<file path="config.mk">
export PLATFORM = ihp-sg13g2
export DESIGN_NAME = regfile_port_sched
export DESIGN_NICKNAME = d
export VERILOG_FILES = /design/src/rtl/regfile_port_sched.sv
export SDC_FILE = /design/constraint.sdc
export NUM_CORES = 1
export LEC_CHECK = 0
export BUFFER_PORTS_ARGS = -buffer_cell sg13g2_buf_2
export CAP_MARGIN = 20
export CORE_UTILIZATION = 48
export DETAILED_ROUTE_END_ITERATION = 10
export PLACE_DENSITY = 0.89
export SLEW_MARGIN = 20
export SYNTH_ARGS = -nofsm -noshare
export SYNTH_HDL_FRONTEND = slang
export SYNTH_SLANG_ARGS = --single-unit
</file>
<file path="constraint.sdc">
create_clock -name i_clk -period 1.8 [get_ports i_clk]
set_input_delay 0.36 -clock i_clk [delete_from_list [all_inputs] [get_ports i_clk]]
set_output_delay 0.36 -clock i_clk [all_outputs]
set_load 0.02 [all_outputs]
</file>
<file path="src/rtl/regfile_port_sched.sv">
// regfile_port_sched: post-reset register sweep, then shares the register-file write port
// between core writeback (top priority) and loader/debug (round-robin).
module regfile_port_sched #(
  parameter logic        INIT_EN = 1'b1,
  parameter logic [31:0] INIT_X8 = 32'h0000_0048
) (
  input  logic        i_clk,
  input  logic        i_rst_n,
  input  logic        i_core_we,
  input  logic [4:0]  i_core_a3,
  input  logic [31:0] i_core_wd,
  output logic        o_core_stall,
  input  logic        i_ld_req,
  input  logic [4:0]  i_ld_addr,
  input  logic [31:0] i_ld_data,
  output logic        o_ld_ack,
  input  logic        i_dbg_req,
  input  logic [4:0]  i_dbg_addr,
  input  logic [31:0] i_dbg_data,
  output logic        o_dbg_ack,
  output logic        o_rf_we,
  output logic [4:0]  o_rf_a3,
  output logic [31:0] o_rf_wd,
  output logic        o_init_done
);
  typedef enum logic {S_INIT, S_RUN} state_t;
  state_t     r_state;
  logic [4:0] r_cnt;
  logic       r_rr;
  logic       w_init, w_run, w_core, w_ld_gnt, w_dbg_gnt;
  // Outputs are gated by the reset level itself so they drop the instant rst_n falls.
  always_comb begin
    w_init    = i_rst_n && r_state == S_INIT;
    w_run     = i_rst_n && r_state == S_RUN;
    w_core    = w_run && i_core_we;
    w_ld_gnt  = w_run && !i_core_we && i_ld_req && (!i_dbg_req || !r_rr);
    w_dbg_gnt = w_run && !i_core_we && i_dbg_req && (!i_ld_req || r_rr);
    o_rf_we   = w_init || w_core || w_ld_gnt || w_dbg_gnt;
    o_rf_a3   = w_init ? r_cnt : w_core ? i_core_a3 : w_ld_gnt ? i_ld_addr : w_dbg_gnt ? i_dbg_addr : 5'd0;
    o_rf_wd   = w_init ? (r_cnt == 5'd8 ? INIT_X8 : 32'd0) : w_core ? i_core_wd :
                w_ld_gnt ? i_ld_data : w_dbg_gnt ? i_dbg_data : 32'd0;
    o_ld_ack     = w_ld_gnt;
    o_dbg_ack    = w_dbg_gnt;
    o_core_stall = !w_run;
    o_init_done  = w_run;
  end
  always_ff @(posedge i_clk or negedge i_rst_n) begin
    if (!i_rst_n) begin
      r_state <= INIT_EN ? S_INIT : S_RUN;
      r_cnt   <= 5'd1;
      r_rr    <= 1'b0;
    end else if (r_state == S_INIT) begin
      r_cnt <= r_cnt + 5'd1;
      if (r_cnt == 5'd31) r_state <= S_RUN;
    end else if (w_ld_gnt) begin
      r_rr <= 1'b1;
    end else if (w_dbg_gnt) begin
      r_rr <= 1'b0;
    end
  end
endmodule

</file>
# Word level (Yosys, flattened, before mapping)
# Index checks and enable logic that the tools add are counted.
# Widths: inputs -> output; s select.
# classes
n_addsub	1
n_mul	0
n_div	0
order_cmp	0
n_eq_ne	2
n_shift	0
n_mux	13
bitwise_logic	1
n_reduce_logical	20
# op_table
op	n
$mux 32	4
$mux 5	4
$logic_and 1x1->1	8
$mux 7	1
$add 5x1->5 const B	1
$eq 5x4->1 const B	1
$eq 5x5->1 const B	1
$logic_not 1->1	5
$logic_or 1x1->1	5
$mux 1	4
$reduce_and 2->1	1
$reduce_bool 2->1	1
$not 1->1	1
# totals
reg_bits	7
latch_bits	0
ram_bits	0
rom_bits	0
in_bits	116
word_cells	40
n_memories	0

# Depth between registers and ports, before layout
# Gate-level depths: netlist (run 1).
# depth
word_depth	8
ltp_mapped	6
mapped_depth_nobuf	3

# Worst setup path after synthesis (run 1)
# Ideal clock, no wire load.
# synth_timing
kind	input-to-output
start	input i_core_we
end	output o_rf_wd[23]
t_arrival_ns	0.974
path_slack_ns	0.466
stages	6
n_path_buf	3
path_cell_list	nand3b_1 -> buf_2 -> buf_8 -> buf_8 -> nor4_2 -> or3_1
# synth_via
elab_chain_len	8
# synth_lines
item	line	rtl
from (decl)	9	input logic i_core_we,
$logic_not 1->1	36, 37	
$logic_and 1x1->1	36, 37	
$logic_and 1x1->1 (2 in a row)	37	w_dbg_gnt = w_run && !i_core_we && i_dbg_req && (!i_ld_req || r_rr);
$mux 32 (2 in a row)	41	w_ld_gnt ? i_ld_data : w_dbg_gnt ? i_dbg_data : 32'd0;
$mux 32 (*) (2 in a row)	40	o_rf_wd = w_init ? (r_cnt == 5'd8 ? INIT_X8 : 32'd0) : w_core ? i_core_wd :
to (decl)	23	output logic [31:0] o_rf_wd,
# Every way passes the cells marked *; elsewhere a longest branch is shown, timed or not.

# Worst setup path in the final report (run 1)
# layout_timing
start	input i_rst_n
end	output o_rf_wd[27]
# layout_via
elab_chain_len	8
# layout_lines
item	line	rtl
from (decl)	8	input logic i_rst_n,
$logic_and 1x1->1	34	w_run = i_rst_n && r_state == S_RUN;
$logic_and 1x1->1	36, 37	
$logic_and 1x1->1 (2 in a row)	37	
$mux 32 (2 in a row)	41	
$mux 32	40	
$mux 32 (*)	40	
# Marks and branches as above.

==> results of run 1 <==
-- synthesized netlist by cell type, types with 2 or more instances --
master,instances
nand2b_1,7
nor4_2,22
nand3b_1,3
buf_2,9
inv_1,35
nor3_1,40
buf_1,13
and2_1,31
and3_1,2
or3_1,39
dfrbpq_1,7
nand2_1,48
nand3_1,6
xnor2_1,4
a21oi_1,4
nor2_1,2
buf_8,7
nor4_1,9
nand4_1,3
o21ai_1,3
-- cell type report --
type / instances / area [um2]
inverters: 35 / 191
flip-flops and latches: 7 / 343
clock buffers: 3 / 43.5
fillers: 341 / 1700
multi-input cells: 227 / 2470
clock inverters: 1 / 5.44
repair buffers: 205 / 1840
-- flip-flops by register name, indices dropped and copies added, names as in the netlist --
signal,count
r_state,1
r_cnt,5
r_rr,1
-- per-layer routing --
layer | GRT usage | share of wire | vias up
Metal1 | - | - | 1367
Metal2 | 0.279 | 0.55 | 1165
Metal5 | 0 | 0 | -
Metal3 | 0.147 | 0.42 | 72
Metal4 | 0 | 0.028 | 0
-- final timing paths --
| kind | slack [ns] | startpoint | endpoint | cells past startpoint |
|---|---|---|---|---|
| max | 0.13 | i_rst_n | o_rf_wd[27] | 7 |
| min | 0.31 | r_cnt[4]$_DFFE_PN0N_ | r_cnt[4]$_DFFE_PN0N_ | 1 |
| max reg2reg | 0.85 | r_state$_DFF_PN0_ | r_cnt[4]$_DFFE_PN0N_ | 4 |
| min reg2reg | 0.31 | r_cnt[4]$_DFFE_PN0N_ | r_cnt[4]$_DFFE_PN0N_ | 1 |
| max in group asynchronous | 1.14 | i_rst_n | r_state$_DFF_PN0_ | 2 |
| min in group asynchronous | 0.43 | i_rst_n | r_cnt[2]$_DFFE_PN0N_ | 1 |
-- kinds of logic after synthesis --
logic type             after synthesis  synth area share
AO/OA/AOI/OAI                        7            0.0189
XOR/XNOR                             5            0.0216
buffers and inverters               65             0.163
flip-flops                           7             0.102
AND/OR/NAND/NOR                    215             0.695
-- power breakdown --
| part | total [uW] | switching (uW) | internal (uW) |
|---|---|---|---|
| Combinational | 391 | 209 | 181 |
| Clock | 105 | 41.9 | 62.6 |
| Sequential | 210 | 1.68 | 208 |
-- stage by stage --
| stage | hold WS [ns] | setup WS [ns] |
|---|---|---|
| 6_report | 0.314 | 0.128 |
| 3_3_place_gp | 0.297 | 0.160 |
| 4_1_cts | 0.309 | 0.0995 |
| 2_1_floorplan | 0.279 | 0.466 |
| 3_5_place_dp | 0.298 | 0.100 |
| 5_1_grt | 0.329 | 0.00830 |
==> summary.txt, run 1 <==
Status
  – Outcome: finished clean

Critical path
  – CP max FO: 8
  – CP top delay family: buffers and inverters
  – CP max stage delay: 0.16 ns
  – CP Capture Type: output pin
  – Crit path DAT: 1.31 ns
  – Crit path cell chain: buf_2 > nand3b_1 > buf_1 > buf_1 > nor3_1 > or3_1 > buf_2
  – Critical path type: in2out
  – Worst setup SP type: input port
  – Crit path max-delay cell type: buf_1
  – Required arrival time at the worst endpoint: 1.44 ns
  – Worst Path Buf+Inv: 4

Clock network
  – Maximum clock insertion buffer count: 2
  – Hold Buf Count CTS: 0
  – CTS tree: built
  – Root Buffer: buf_4
  – Htree depth: 1
  – Clk sink count: 7
  – Post_cts resized: 0
  – Post-CTS setup buffers: 0
  – CTS buffer count: 3
  – Clk Latency, worst-skew pair: 0.16 ns
  – Clock transition at the registers of the reported paths: 0.04 ns

Logic synthesis
  – Yosys cell types: 25
  – Synth top area cells: or3_1 15%, nor4_2 14%, nor3_1 11%, nand2_1 10%, dfrbpq_1 10%
  – Syn nets: between 400 and 500
  – Post-synth top area cell: or3_1
  – Top FF cell, synth: dfrbpq_1
  – Syn_area_per_cell: 11.2 um2
  – Yosys warns: 1
  – Sequential area share after synthesis: 0.102
  – Share of the synthesized area in the top cell type: 0.147
  – #FFs+latches synth: 7
  – Mapped Cells: 299
  – Syn Std Cell Area: 0.00336 mm2

Layout
  – Most frequent cells in the layout: 163 x buf_2, 48 x nand2_1, 40 x nor3_1
  – Non-Filler Instances: 478
  – Layout area overhead: 45.5%
  – Post-route design area: 0.00489 mm2
  – Final Util: 0.742
  – Ant. Diodes: 0
  – Most common cell after layout, fill and taps aside: buf_2
  – Nets@finish: ~600
  – Share of cells above drive strength 1: 0.408

Route
  – DR vias/cell: between 5 and 6
  – DRC violations left: 0
  – DRT iter0 DRCs: 134
  – Post-Route WL: 11100 um
  – First-pass DRT Iterations: 4
  – Metal3 routed WL: 4670 um
  – Metal4 Routed Length: around 320 um
  – Antenna Nets Post-Route: 0
  – Wire per inst: 23.2 um
  – Via Count: between 2000 and 3000
  – Metal2 Wirelength: 6110 um

Floorplanning
  – Die X: 119 um
  – Die area: 0.0141 mm2
  – Die height: 119 um
  – Std-Cell Rows: 21
  – TAP cells: 0
  – Initial core utilization: 0.509
  – Core area: 0.00659 mm2
  – # IOs: 158

GRT
  – GRT Total Usage: 0.102
  – First-pass GRT wire length: 16400 um
  – Global route overflow: 0
  – Vias in the first global route: 2544
  – Antenna violations before repair: 0
  – Largest net degree at the start of global routing: 9

STA
  – Worst-Margin Slew: 0.236 ns
  – Skew final: ~0.00040 ns
  – Final min period: 1.67 ns
  – Max-fanout violation count: 0
  – Max Freq: 598 MHz
  – Max-slew violation count: 0
  – Hold Vio Cnt, Final: 0
  – RSZ-0062 raised after global routing: no
  – Slew Limit Headroom: 0.906
  – Final setup fails: 0
  – Final period util: 0.929
  – Setup TNS: 0 ns

Place
  – IO Port Bufs: around 160
  – GP Congestion: between 0.6 and 0.7
  – Placed wire-length estimate: 9610 um
  – DP Area: 0.00484 mm2
  – Placed cell count: 474

Power and ir drop
  – Power Dens Cells: 144 mW/mm2
  – Pwr Total: between 700 and 800 uW
  – P_leak: 0.135 uW
  – Peak supply drop: 2600 uV

Worst hold path
  – Min-Delay Path Class: reg2reg

Flow run
  – Max Cap Viol: 0
(Power assumes the default switching activity.)
==> inputs of run 2 (changes only) <==
--- a/config.mk
+++ b/config.mk
@@ -7,9 +7,11 @@
 export LEC_CHECK = 0
 export BUFFER_PORTS_ARGS = -buffer_cell sg13g2_buf_2
 export CAP_MARGIN = 20
-export CORE_UTILIZATION = 48
+export CORE_UTILIZATION = 49
+export CTS_BUF_LIST = sg13g2_buf_2 sg13g2_buf_4 sg13g2_buf_8
+export CTS_CLUSTER_SIZE = 7
 export DETAILED_ROUTE_END_ITERATION = 10
-export PLACE_DENSITY = 0.89
+export PLACE_DENSITY = 0.9
 export SLEW_MARGIN = 20
 export SYNTH_ARGS = -nofsm -noshare
 export SYNTH_HDL_FRONTEND = slang
==> run 2 against run 1 <==
Effect of this change: cell count shrank 0.42%; global-route usage grew 0.53 points; via count down 0.58%; highest routed layer unchanged.
==> summary.txt, run 2 (same netlist as run 1, synthesis figures left out) <==
Layout
  – Non-Filler Instances: roughly 480
  – Nets@finish: 593
  – Most common cell after layout, fill and taps aside: buf_2
  – Largest registers: r_cnt (5), r_rr (1), r_state (1)
  – Layout area overhead: 44.4%
  – Largest register FFs: 5
  – Most frequent cells in the layout: 166 x buf_2, 48 x nand2_1, 40 x nor3_1
  – Most flop-heavy register: r_cnt
  – Fillers: 325
  – Share of cells above drive strength 1: 0.410
  – Ant. Diodes: 0

GRT
  – Global route overflow: 0
  – Antenna violations before repair: 0
  – Vias in the first global route: 2525
  – First-pass GRT wire length: 17000 um
  – GRT Total Usage: 0.108
  – Largest net degree at the start of global routing: 9

Power and ir drop
  – P_leak: 0.138 uW
  – Power Dens Cells: around 140 mW/mm2
  – Peak supply drop: 2090 uV

Route
  – Via Count: 2589
  – DRC violations left: 0
  – Antenna Nets Post-Route: 0
  – First-pass DRT Iterations: 4
  – Post-Route WL: between 10000 and 15000 um
  – DR vias/cell: about 5.4
  – DRT iter0 DRCs: 164
  – Wire per inst: ~24 um

Clock network
  – CTS buffer count: 3
  – Post_cts resized: 0
  – CTS tree: built
  – Hold Buf Count CTS: 0
  – Root Buffer: buf_4
  – Post-CTS setup buffers: 0
  – Maximum clock insertion buffer count: 2
  – Clk Latency, worst-skew pair: 0.17 ns
  – Clk sink count: 7
  – Clock transition at the registers of the reported paths: ~0.04 ns
  – Htree depth: 1

Floorplanning
  – Die X: about 120 um
  – # IOs: 158
  – Die area: 0.0139 mm2
  – Core area: 0.00652 mm2
  – Initial core utilization: 0.515
  – TAP cells: 0
  – Die height: 118 um
  – Std-Cell Rows: 21

Critical path
  – CP Capture Type: output pin
  – Worst setup SP type: input port
  – CP max FO: 8
  – Required arrival time at the worst endpoint: 1.44 ns
  – Critical path type: in2out
  – Crit path DAT: 1.31 ns

Place
  – Placed cell count: 472
  – Placed wire-length estimate: 9990 um
  – IO Port Bufs: 157
  – GP Congestion: between 0.6 and 0.7
  – Pre-CTS setup slack: ~0.15 ns

STA
  – Final min period: 1.67 ns
  – Hold Vio Cnt, Final: 0
  – Max-fanout violation count: 0
  – Slew Limit Headroom: 0.909
  – PnR worst setup slack: 0.134 ns
  – Setup TNS: 0 ns
  – Worst-Margin Slew: 0.228 ns
  – Max-slew violation count: 0
  – Max Freq: roughly 600 MHz
  – Final setup fails: 0
  – Skew final: between 0.003 and 0.004 ns
  – RSZ-0062 raised after global routing: no
  – Final period util: 0.926

Worst hold path
  – Min-Delay Path Class: reg2reg

Flow run
  – Max Cap Viol: 0

Status
  – Outcome: finished clean
==> run 2: cell count changes in the layout (fill, tap and decap cells not counted) <==
cell | before | now
buf_1 | 36 | 34
buf_2 | 163 | 166
buf_4 | 8 | 6
buf_8 | 1 | 0
==> run 2: path summary, 6_finish.rpt <==
kind                                       from  slack (ns)  cells past startpoint              endpoint
max in group asynchronous               i_rst_n        1.13                      2      r_rr$_DFFE_PN0P_
hold / removal             r_cnt[0]$_DFFE_PN1N_        0.33                      1  r_cnt[0]$_DFFE_PN1N_
setup reg to reg              r_state$_DFF_PN0_        0.69                      5  r_cnt[4]$_DFFE_PN0N_
min in group asynchronous               i_rst_n        0.64                      2  r_cnt[0]$_DFFE_PN1N_
setup / recovery                      i_core_we        0.13                      8            o_rf_wd[3]
hold reg to reg            r_cnt[0]$_DFFE_PN1N_        0.33                      1  r_cnt[0]$_DFFE_PN1N_
==> run 2: layout make-up <==
type	instances	area, um2	share of cell area
clock buffer	3	43.5	0.00898
clock inverter	1	5.44	0.00112
inverter	35	191	0.0393
multi-input combinational	227	2470	0.509
sequential	7	343	0.0707
timing repair buffer	203	1800	0.371
==> run 2: layer usage <==
| metal | routed length [um] | vias up | track usage |
|---|---|---|---|
| Metal2 | 6280 | 1148 | 0.292 |
| Metal4 | 329 | 0 | 0.000686 |
| Metal5 | 0 | - | 0 |
| Metal1 | - | 1364 | - |
| Metal3 | 4700 | 77 | 0.155 |
==> run 2: power breakdown <==
group	switching (uW)	total (uW)	internal (uW)
Clock	40.9	104	62.6
Sequential	1.94	210	208
Combinational	209	389	179
Total	252	703	450
==> run 2: worst max-delay path, cell delays in order <==
cell and delay [ns]:
buf_2 0.09, nand3b_1 0.10, buf_4 0.12, buf_1 0.14
buf_1 0.13, or3_1 0.11, nand4_1 0.12, buf_2 0.13
==> run 2: per-stage QoR <==
stage / utilization / power [uW] / hold WS, ns / instance area (um2)
final: 0.744 / 703 / 0.325 / 4850
after global routing: 0.744 / 745 / 0.348 / 4850
after CTS: 0.744 / 703 / 0.323 / 4850
after detailed placement: 0.737 / 598 / 0.313 / 4800
after global placement: 0.737 / 587 / 0.297 / 4800
after floorplan: - / 435 / 0.279 / 3360
